File: src/rtl/counter_seq_ctrl.sv
`default_nettype none
// ============================================================================
// Module   : counter_seq_ctrl
// Brief    : Sequences an external 8-bit up/down counter through load, a
//            prescaled run to a terminal value, and a one-cycle done pulse.
//            Optional macro COUNTER_SEQ_AUTO_RELOAD_EN enables DONE->LOAD reload.
// Revision : 1.0 - initial release
// ============================================================================
module counter_seq_ctrl #(
  parameter int DIV_W = 4
) (
  input  logic             clk,
  input  logic             rst_n,
  input  logic             start,
  input  logic             stop,
  input  logic             dir_up,
  input  logic [7:0]       start_val,
  input  logic [7:0]       term_val,
  input  logic [DIV_W-1:0] div,
  input  logic             reload,
  input  logic [7:0]       count_y,
  output logic             cnt_en,
  output logic             cnt_load,
  output logic             cnt_up,
  output logic             cnt_oe,
  output logic [7:0]       cnt_d,
  output logic             busy,
  output logic             done,
  output logic [1:0]       state
);

  typedef enum logic [1:0] {
    S_IDLE = 2'd0,
    S_LOAD = 2'd1,
    S_RUN  = 2'd2,
    S_DONE = 2'd3
  } state_t;

  localparam logic [DIV_W-1:0] c_PRE_ONE = {{(DIV_W-1){1'b0}}, 1'b1};

  state_t           r_state;
  state_t           w_state_nxt;
  logic [7:0]       r_start_val;
  logic [7:0]       r_term_val;
  logic [DIV_W-1:0] r_div;
  logic [DIV_W-1:0] r_pre;
  logic             r_cnt_up;
  logic             r_cnt_load;
  logic             r_busy;
  logic             r_done;
  logic             w_accept;
  logic             w_at_term;
  logic             w_tick;

  assign w_accept  = (r_state == S_IDLE) && start && !stop;
  assign w_at_term = (count_y == r_term_val);
  assign w_tick    = (r_pre == r_div);

  // cnt_en must react to stop and count_y within the same RUN cycle
  assign cnt_en   = (r_state == S_RUN) && !stop && !w_at_term && w_tick;
  assign cnt_load = r_cnt_load;
  assign cnt_up   = r_cnt_up;
  assign cnt_oe   = r_busy;
  assign cnt_d    = r_start_val;
  assign busy     = r_busy;
  assign done     = r_done;
  assign state    = r_state;

`ifdef COUNTER_SEQ_AUTO_RELOAD_EN
  logic w_done_nxt;
  assign w_done_nxt = reload;
`else
  logic w_unused_reload;
  logic w_done_nxt;
  assign w_unused_reload = reload;
  assign w_done_nxt      = 1'b0;
`endif

  always_comb begin
    w_state_nxt = r_state;
    case (r_state)
      S_IDLE:  if (w_accept) w_state_nxt = S_LOAD;
      S_LOAD:  w_state_nxt = stop ? S_IDLE : S_RUN;
      S_RUN: begin
        if (stop)           w_state_nxt = S_IDLE;
        else if (w_at_term) w_state_nxt = S_DONE;
      end
      S_DONE:  w_state_nxt = w_done_nxt ? S_LOAD : S_IDLE;
      default: w_state_nxt = S_IDLE;
    endcase
  end

  always_ff @(posedge clk or negedge rst_n) begin
    if (!rst_n) begin
      r_state     <= S_IDLE;
      r_start_val <= '0;
      r_term_val  <= '0;
      r_div       <= '0;
      r_pre       <= '0;
      r_cnt_up    <= 1'b0;
      r_cnt_load  <= 1'b0;
      r_busy      <= 1'b0;
      r_done      <= 1'b0;
    end else begin
      r_state    <= w_state_nxt;
      r_cnt_load <= (w_state_nxt == S_LOAD);
      r_done     <= (w_state_nxt == S_DONE);
      r_busy     <= (w_state_nxt != S_IDLE);

      if (w_accept) begin
        r_start_val <= start_val;
        r_term_val  <= term_val;
        r_div       <= div;
        r_cnt_up    <= dir_up;
      end else if (w_state_nxt == S_IDLE) begin
        r_cnt_up <= 1'b0;
      end

      // prescaler idles at zero outside RUN so each RUN entry starts fresh
      if (r_state != S_RUN || w_tick) r_pre <= '0;
      else                            r_pre <= r_pre + c_PRE_ONE;
    end
  end

endmodule
`default_nettype wire

File: config.mk
export PLATFORM = asap7
export DESIGN_NAME = counter_seq_ctrl
export DESIGN_NICKNAME = d
export VERILOG_FILES = /design/src/rtl/counter_seq_ctrl.sv
export SDC_FILE = /design/constraint.sdc
export NUM_CORES = 1
export LEC_CHECK = 0
export ABC_AREA = 1
export BUFFER_PORTS_ARGS = -buffer_cell BUFx4_ASAP7_75t_R
export CAP_MARGIN = 15
export CORE_MARGIN = 0.75
export CORE_UTILIZATION = 50
export CORNER = TC
export DETAILED_ROUTE_END_ITERATION = 16
export MAX_ROUTING_LAYER = M5
export PLACE_DENSITY = 0.78
export SLEW_MARGIN = 5
export SYNTH_ARGS = -nofsm -noshare
export SYNTH_HDL_FRONTEND = slang
export SYNTH_SLANG_ARGS = --single-unit
File: constraint.sdc
# times in ps, capacitances in fF
create_clock -name clk -period 240 [get_ports clk]
set_input_delay 48 -clock clk [delete_from_list [all_inputs] [get_ports clk]]
set_output_delay 48 -clock clk [all_outputs]
set_load 2 [all_outputs]
# Word level (Yosys, flattened, before mapping)
# Cells that the tools add are included.
[totals]
regBits = 30
in_bits = 34
output_inout_bits = 16
wordCells = 38
[op_classes]
n_addsub = 1
eq_ne = 8
muxes = 8
reduce_logical = 12
[op_table]
columns = ["operator", "count"]
rows = [
  ["== test 8 bit", 1],
  ["two-way mux 2 bit", 4],
  ["one-hot mux 2 bit (4 select lines)", 1],
  ["== test 2 bit (second input constant)", 3],
  ["logical AND 1 bit", 5],
  ["adder 4 x 1 -> 4 bit (second input constant)", 1],
  ["== test 2 x 1 -> 1 bit (second input constant)", 2],
  ["== test 4 bit", 1],
  ["zero test 2 bit", 2],
  ["two-way mux 4 bit", 1],
  ["nonzero test 2 bit", 2],
  ["zero test 1 bit", 2],
  ["two-way mux 1 bit", 2],
  ["inequality test 2 bit (second input constant)", 1],
  ["logical OR 1 bit", 1],
]

# Logic depth before layout (Yosys ltp)
# Gate-level depths: netlist (run 1).
[depth]
word_depth = 8
ltp_mapped = 6
mapped_depth_nobuf = 6

# Least setup slack after synthesis (run 1)
# Ideal clock, no wire load.
[synth_path]
path_kind = "reg2out"
from = "register r_pre[0]"
to = "output port cnt_en"
arrival_time_ps = 171.4
required_time_ps = 192.0
path_slack_ps = 20.6
path_stages_with_launch = 5
path_buffers = 0
path_cell_list = "DFFASRHQNx1 > XNOR2x2 > AND2x2 > AND3x1 > AND2x2"
[synth_between]
elab_chain_cells = 2
[synth_lines]
columns = ["item", "line", "source"]
rows = [
  ["start, declared", "46", "logic [DIV_W-1:0] r_pre;"],
  ["start signal, assigned", "121", "else r_pre <= r_pre + c_PRE_ONE;"],
  ["== test 4 bit", "57", "assign w_tick = (r_pre == r_div);"],
  ["logical AND 1 bit", "60", "assign cnt_en = (r_state == S_RUN) && !stop && !w_at_term && w_tick;"],
  ["end, declared", "22", "output logic cnt_en,"],
]
# No other way between the ends.

# Worst setup path in the final report (run 1)
[layout_path]
from = "register r_term_val[1]"
to = "output port cnt_en"
[layout_between]
elab_chain_cells = 4
[layout_lines]
columns = ["item", "line", "source"]
rows = [
  ["start, declared", "44", "logic [7:0] r_term_val;"],
  ["start signal, assigned", "112", "r_term_val <= term_val;"],
  ["== test 8 bit", "56", "assign w_at_term = (count_y == r_term_val);"],
  ["zero test 1 bit", "60", ""],
  ["logical AND 1 bit (2 in series)", "60", ""],
]
# No other way between the ends.

==> metrics.txt, run 1 <==
status finished, violations left; failing checks negative setup slack; Pleak 23.41 nW; vias per cell 5.170; final hold slack 5.195 ps; Worst Path Required 192 ps; GRT M4 Usage 0.03444; number of global-route vias before repair 1,616; Final Non-Filler Cells 289; PwrDens 12,440 nW/um^2; post-placement cell area 29.77 um^2; Syn Area/Cell 0.1602 um^2; CTS sink cnt 30; worst-skew pair later-pin latency 50 ps; post-route cell area 31.77 um^2; Seq/Total Area, Yosys 0.5072; synth unique cells 23; unrepaired setup endpoints after global routing yes; crit path kind reg2out; Post-Synthesis Cell Area 22.42 um^2; via count 1,494; Chip Height 8.196 um; post-DP HPWL 300.3 um; fillers 225; Fin. Hold Viols 0; Total Wirelength 385 um; die area 67.17 um^2; setup tns final -44.61 ps; Slew headroom 0.7789; Core ar. 43.04 um^2; largest net degree at the start of global routing 31; row count 24; layout cell share with drive strength beyond 1 0.4855; drt drc 0; reg2reg path depth 8; Slew Limit Fails 0; total track usage 0.1061; clock skew 4.465 ps; Area Overhead vs Synth 41.68%; Longest Clk Path Bufs 2; # setup viols final 1; busiest grt layer M3; GRT overflow 0; fin crit period 284.6 ps; Ports 50; Yosys reg bits 30; first-pass GRT wire length 686 um; cts bufs inserted 5; CTS root buf BUFx2; VDD IR-drop max 0.002357 V; Critical Path AT 237 ps; crit-path cells XOR2x2, NAND2x1, NOR2x1, NAND2x1, AND2x2, BUFx6f; initial core utilization 0.5210; CTS tree done; DP Worst Slack 2.291 ps; max_cap viols 0; GRT M2 Usage 0.1519; PnR worst setup slack -44.61 ps; Routed Antenna Nets 0; H-tree depth 2; die width 8.196 um; worst min-delay path class in2async; DRT iter0 DRCs 16; WL/cell 1.332 um; crit path capture type output pin; post-layout net count 275; M3 GRT Util 0.1708; Mapped Cells 140; GPL Wtd Cong 0.6165; startpoint types flip-flop; FMAX 3514 MHz; Worst path slowest cell DFFASRHQNx1; yosys warns 1; footprint of the multi-input gates 9.142 um^2; FF+latch area 11.37 um^2; crit-path max FO 2; DRT Pass-1 Iters 2; Worst Tran Pin Value 70.75 ps; period utilisation layout 1.186; # diodes 0; FF-to-FF setup slack 9 ps; port bufs 48; Cells after DPL 267; most frequent cell on the critical path NAND2x1; CP peak stage delay 68 ps; clock slew at reported path FFs 28 ps
flip-flops by register name (all words and copies together), names as in the netlist:
register    count
cnt_load        1
busy            1
r_term_val      8
state           2
cnt_d           8
r_pre           4
cnt_up          1
done            1
r_div           4
critical path, delay by kind of cell, from the launching register on:
kind	cells	cell delay, ps
buf+inv	1	16
xor+xnor	1	33
flops	1	68
simple gates	4	70
synth_stat cells, drive strengths merged:
| library cell | instances | share of area |
|---|---|---|
| OR3 | 1 | 0.0039 |
| AND3 | 2 | 0.013 |
| AND2 | 3 | 0.014 |
| AO21 | 21 | 0.093 |
| BUF | 6 | 0.049 |
| DFFASRHQN | 30 | 0.51 |
| XNOR2 | 4 | 0.029 |
| TIEHI | 1 | 0.0020 |
| XOR2 | 10 | 0.072 |
| NAND3 | 2 | 0.014 |
| NOR3 | 1 | 0.0072 |
| NAND2 | 9 | 0.035 |
| INV | 20 | 0.040 |
| OAI21 | 1 | 0.0052 |
| NOR2 | 28 | 0.11 |
| AO22 | 1 | 0.0065 |
final cells by class:
cell class | count | share of cell area
Timing Repair Buffer | 71 | 0.2244
Tie cell | 30 | 0.04130
Sequential cell | 30 | 0.3580
Tap cell | 48 | 0.04406
Inverter | 20 | 0.02845
Clock buffer | 7 | 0.01606
Multi-Input combinational cell | 83 | 0.2877
routing by layer:
metal	up-vias	wire length (um)
M1	592	-
M2	786	130
M3	83	196
M6	0	0
M4	33	31
M5	0	27
M7	-	0
cells in the final DEF, fill, tap and decap left out:
cell type / netlist / final
AND2x2: 2 / 2
AND2x4: 1 / 1
AND3x1: 1 / 1
AND3x4: 1 / 1
AO21x1: 4 / 4
AO21x2: 17 / 17
AO22x2: 1 / 1
BUFx2: 1 / 7
BUFx3: 1 / 20
BUFx4: 0 / 47
BUFx6f: 1 / 4
DFFASRHQNx1: 30 / 30
INVx1: 18 / 18
INVx2: 2 / 2
NAND2x1: 9 / 9
NAND3x1: 2 / 1
NAND3x2: 0 / 1
NOR2x1: 28 / 28
NOR3x1: 1 / 1
OAI21x1: 1 / 1
OR3x1: 1 / 1
TIEHIx1: 1 / 30
XNOR2x2: 4 / 4
XOR2x2: 10 / 10
path summary, 6_finish.rpt:
kind                                              to                       from
worst max register to register        busy$_DFF_PN0_  r_term_val[3]$_DFFE_PN0P_
worst min-delay path            cnt_d[4]$_DFFE_PN0P_                      rst_n
max in group asynchronous             busy$_DFF_PN0_                      rst_n
worst max-delay path                          cnt_en  r_term_val[1]$_DFFE_PN0P_
worst min register to register    cnt_up$_DFFE_PN0P_         cnt_up$_DFFE_PN0P_
min in group clk                r_div[2]$_DFFE_PN0P_                     div[2]
metrics by stage:
stage	total power [mW]	util
final	0.3951	0.7381
after global routing	0.4103	0.7381
after CTS	0.3941	0.7331
after detailed placement	0.3030	0.6917
after global placement	0.3002	0.6917
after floorplan	0.2611	-
logic make-up (layout without fill, tap and decap cells):
group,count (synthesis),in the layout,share of synthesized area
AND/OR/NAND/NOR,46,46,0.1970
buffers and inverters,26,98,0.08908
AO/OA/AOI/OAI,23,23,0.1047
flip-flops,30,30,0.5072
XOR/XNOR,14,14,0.1001
other,1,30,0.001951
power breakdown:
part           internal [mW]  total, mW  switching, mW
clock network         0.0293     0.0757         0.0464
registers              0.142      0.159         0.0168
logic                 0.0998      0.161         0.0607
total                  0.271      0.395          0.124
timing repair:
action                                 in CTS  in global routing
hold buffers                                0                  0
setup buffers                              14                  2
setup endpoints to repair                   1                  3
gates resized for setup                     2                  1
endpoints found under the hold margin       0                  0
gates cloned                                0                  0
pin swaps                                   6                 14
Power figures use the tool's default switching activity.
==> run 2, diff against run 1 <==
Clock period 240 ps to 270 ps, I/O delays scaled along.
==> metrics.txt, run 2 (synthesized netlist as in run 1, its figures left out) <==
status finished, violations left; failing checks negative setup slack; post-placement cell area 29.07 um^2; post-layout net count 265; Slew headroom 0.6477; PnR worst setup slack -19.22 ps; PwrDens 11,300 nW/um^2; Worst Path Required 216 ps; cts bufs inserted 5; crit-path cells XOR2x2, NOR2x1, AND3x1, AND2x2, BUFx6f; worst-skew pair later-pin latency 49 ps; crit path capture type output pin; Pleak 21.52 nW; M3 WL 178 um; final hold slack 10.18 ps; GRT overflow 0; commonest cells after routing, fill and taps aside 47 x BUFx4, 30 x DFFASRHQNx1, 30 x TIEHIx1, 28 x NOR2x1, 18 x INVx1; worst min-delay path class in2async; Cells after DPL 261; fin crit period 289.2 ps; CTS root buf BUFx2; FMAX 3458 MHz; largest net degree at the start of global routing 44; crit-path max FO 3; sequential share of power 0.408; DRT iter0 DRCs 41; Internal Dissipation 0.2395 mW; GPL Wtd Cong 0.6059; M2 WL 132 um; total track usage 0.09837; Chip Height 8.196 um; Power, Total 0.3461 mW; net switching power figure 0.1066 mW; Critical Path AT 235 ps; initial core utilization 0.5210; row count 24; DRT Pass-1 Iters 2; GRT M2 Usage 0.1468; H-tree depth 2; Worst path slowest cell DFFASRHQNx1; Longest Clk Path Bufs 2; CTS tree done; DP Worst Slack 16.88 ps; M3 GRT Util 0.1536; post-route cell area 30.62 um^2; Fin. Hold Viols 0; number of global-route vias before repair 1,565; VDD IR-drop max 0.002133 V; CP peak stage delay 76 ps; M4 WL 25 um; via count 1,426; clock skew 4.171 ps; Core ar. 43.04 um^2; crit path kind reg2out; sw frac 0.3079; # setup viols final 1; Routed Antenna Nets 0; vias per cell 5.129; Final Non-Filler Cells 278; layout cell share with drive strength beyond 1 0.4565; GRT M4 Usage 0.02891; first-pass GRT wire length 641 um; die area 67.17 um^2; Clock power frac 0.206; busiest grt layer M3; CTS sink cnt 30; max_cap viols 0; WL/cell 1.313 um; Slew Limit Fails 0; port bufs 48; Area Overhead vs Synth 36.54%; final core occ 0.7114; Comb pwr share 0.386; Ports 50; setup tns final -19.22 ps; Worst Tran Pin Value 112.7 ps; Total Wirelength 365 um; # diodes 0; unrepaired setup endpoints after global routing yes; die width 8.196 um; clock slew at reported path FFs 27 ps; startpoint types flip-flop; period utilisation layout 1.071; drt drc 0; post-DP HPWL 289.3 um; fillers 225; commonest non-fill, non-tap cell in the layout BUFx4
==> run 2: metal layers <==
| layer | up-vias | share of wire |
|---|---|---|
| M3 | 80 | 0.49 |
| M1 | 572 | - |
| M6 | 0 | 0 |
| M7 | - | 0 |
| M4 | 32 | 0.068 |
| M5 | 0 | 0.077 |
| M2 | 742 | 0.36 |
==> run 2: worst paths after layout <==
| kind | startpoint | endpoint | slack (ps) | cells after the start |
|---|---|---|---|---|
| hold reg to reg | cnt_up$_DFFE_PN0P_ | cnt_up$_DFFE_PN0P_ | 68 | 2 |
| max in group asynchronous | rst_n | r_term_val[3]$_DFFE_PN0P_ | 232 | 1 |
| setup / recovery | r_pre[2]$_DFF_PN0_ | cnt_en | -19 | 5 |
| min in group clk | stop | state[1]$_DFF_PN0_ | 27 | 2 |
| hold / removal | rst_n | cnt_d[1]$_DFFE_PN0P_ | 10 | 1 |
| setup reg to reg | state[1]$_DFF_PN0_ | cnt_d[0]$_DFFE_PN0P_ | 27 | 5 |
==> run 2: worst max-delay path: cells and delay by family, from the launching register on <==
family / cells / cell delay (ps)
flip-flops: 1 / 76
AND/OR/NAND/NOR: 3 / 51
XOR/XNOR: 1 / 43
buffers and inverters: 1 / 17
==> run 2: cell type report <==
type,count,area [um^2],share of cell area
flip-flops and latches,30,11.37,0.3714
multi-input cells,83,9.010,0.2943
repair buffers,61,6.080,0.1986
well taps,48,1.400,0.04571
tie cells,30,1.312,0.04286
inverters,20,0.9040,0.02952
clock buffers,6,0.5395,0.01762
==> run 2: what timing repair did <==
action / CTS / global route
setup endpoints to repair: 1 / 1
resized for setup: 2 / 0
endpoints found under the hold margin: 0 / 0
pin swaps: 7 / 3
setup buffers: 10 / 1
hold buffers: 0 / 0
==> run 2: power by group through the flow <==
stage	sequential, mW	clock, mW	combinational [mW]
global route	0.143	0.0765	0.141
finish	0.141	0.0714	0.133
floorplan	0.144	0	0.0879
global placement	0.145	0	0.118
detailed placement	0.146	0	0.119
CTS	0.141	0.0721	0.133
==> run 3, diff against run 2 <==
Settings changed: CORE_MARGIN 0.75 to 0.5.
==> metrics.txt, run 3 (synthesized netlist as in run 1, its figures left out) <==
unrepaired setup endpoints after global routing yes; clock slew at reported path FFs 29 ps; CP Launch Point r_term_val[7]$_DFFE_PN0P_; post-layout net count 273; commonest cells after routing, fill and taps aside 47 x BUFx4, 30 x DFFASRHQNx1, 30 x TIEHIx1, 28 x NOR2x1, 19 x BUFx3; Critical Path AT 233 ps; PnR worst setup slack -17.42 ps; vias per cell 5.128; M4 WL 27 um; CTS sink cnt 30; die width 7.696 um; crit path capture type output pin; H-tree depth 2; Cells after DPL 263; worst min-delay path class in2async; Ports 50; # setup viols final 1; drt drc 0; number of global-route vias before repair 1,552; Area Overhead vs Synth 41.42%; commonest non-fill, non-tap cell in the layout BUFx4; Routed Antenna Nets 0; Chip Height 7.696 um; row count 24; Slew headroom 0.7749; port bufs 48; M3 WL 191 um; period utilisation layout 1.065; final hold slack 10.74 ps; fin crit period 287.4 ps; most frequent cell on the critical path NAND2x1; worst r2r src state[1]$_DFF_PN0_; FF-to-FF setup slack 38 ps; crit path kind reg2out; max_cap viols 0; via count 1,477; Power, Total 0.3748 mW; Worst path slowest cell DFFASRHQNx1; Worst Tran Pin Value 72.05 ps; Core ar. 43.04 um^2; Total Wirelength 373 um; largest net degree at the start of global routing 31; initial core utilization 0.5210; PwrDens 11,820 nW/um^2; Slew Limit Fails 0; CP endpoint cnt_en; CP peak stage delay 68 ps; Longest Clk Path Bufs 2; Final Non-Filler Cells 288; Worst Path Required 216 ps; GPL Wtd Cong 0.5597; reg2reg path depth 6; DRT iter0 DRCs 29; Max Used Layer M5; Pleak 23.45 nW; Fin. Hold Viols 0; WL/cell 1.295 um; GRT overflow 0; layout cell share with drive strength beyond 1 0.4792; final core occ 0.7368; clock skew 4.305 ps; first-pass GRT wire length 647 um; post-DP HPWL 285.9 um; crit-path max FO 2; CTS root buf BUFx2; crit-path cells XOR2x2, NAND2x1, NOR2x1, NAND2x1, AND2x2, BUFx6f; # diodes 0; cts bufs inserted 5; failing checks negative setup slack; startpoint types flip-flop; fillers 245; Critical R2R Capture cnt_d[2]$_DFFE_PN0P_; VDD IR-drop max 0.002621 V; total track usage 0.1159; die area 59.23 um^2; DRT Pass-1 Iters 2; status finished, violations left; DP Worst Slack 16.85 ps; worst-skew pair later-pin latency 50 ps; CTS tree done; M2 WL 128 um; FMAX 3479 MHz
## run 3: cell count changes in the layout (fill, tap and decap cells not counted)
cell / before / now
BUFx3: 13 / 19
BUFx6f: 1 / 3
BUFx2: 5 / 6
BUFx10: 0 / 1
## run 3: critical path: cells and delay by family, from the launching register on
family	cells	cell delay (ps)
flops	1	68
xor+xnor	1	40
buf+inv	1	17
simple gates	4	57
## run 3: timing repair
| action | CTS | global route |
|---|---|---|
| cloned | 0 | 0 |
| setup endpoints to repair | 1 | 1 |
| gates resized for setup | 2 | 0 |
| pin swaps | 9 | 4 |
| setup buffers | 15 | 2 |
| hold buffers | 0 | 0 |
## run 3: metrics by stage
step	area, um^2	setup TNS, ps
global route	31.71	-27.33
detailed placement	29.36	0
global placement	29.36	0
floorplan	23.69	0
CTS	31.54	-20.25
finish	31.71	-17.42
## run 3: how the worst min path moves through the flow
stage | endpoint | slack, ps | cells after the start | from
CTS | r_pre[1]$_DFF_PN0_ | 10 | 1 | rst_n
global placement | cnt_up$_DFFE_PN0P_ | 69 | 2 | cnt_up$_DFFE_PN0P_
floorplan | busy$_DFF_PN0_ | 33 | 0 | rst_n
finish | r_div[1]$_DFFE_PN0P_ | 11 | 1 | rst_n
global route | r_pre[1]$_DFF_PN0_ | 7 | 1 | rst_n
detailed placement | r_pre[1]$_DFF_PN0_ | 70 | 1 | rst_n
## run 3: layout make-up
type | count | area, um^2 | share of cell area
timing repair buffer | 69 | 6.896 | 0.2175
sequential | 30 | 11.37 | 0.3586
inverter | 20 | 0.9040 | 0.02851
multi-input combinational | 83 | 9.010 | 0.2841
clock buffer | 8 | 0.8165 | 0.02575
tap | 48 | 1.400 | 0.04414
tie | 30 | 1.312 | 0.04138
## run 3: routing by layer
metal / GRT usage / vias to the layer above
M1: - / 590
M3: 0.1813 / 72
M4: 0.03738 / 31
M7: - / -
M2: 0.1726 / 784
M5: 0.04611 / 0
M6: - / 0
## run 3: power by group
part           internal [mW]  switching, mW
Sequential             0.126         0.0151
Combinational         0.0868         0.0532
Clock                 0.0501         0.0434
Total                  0.263          0.112
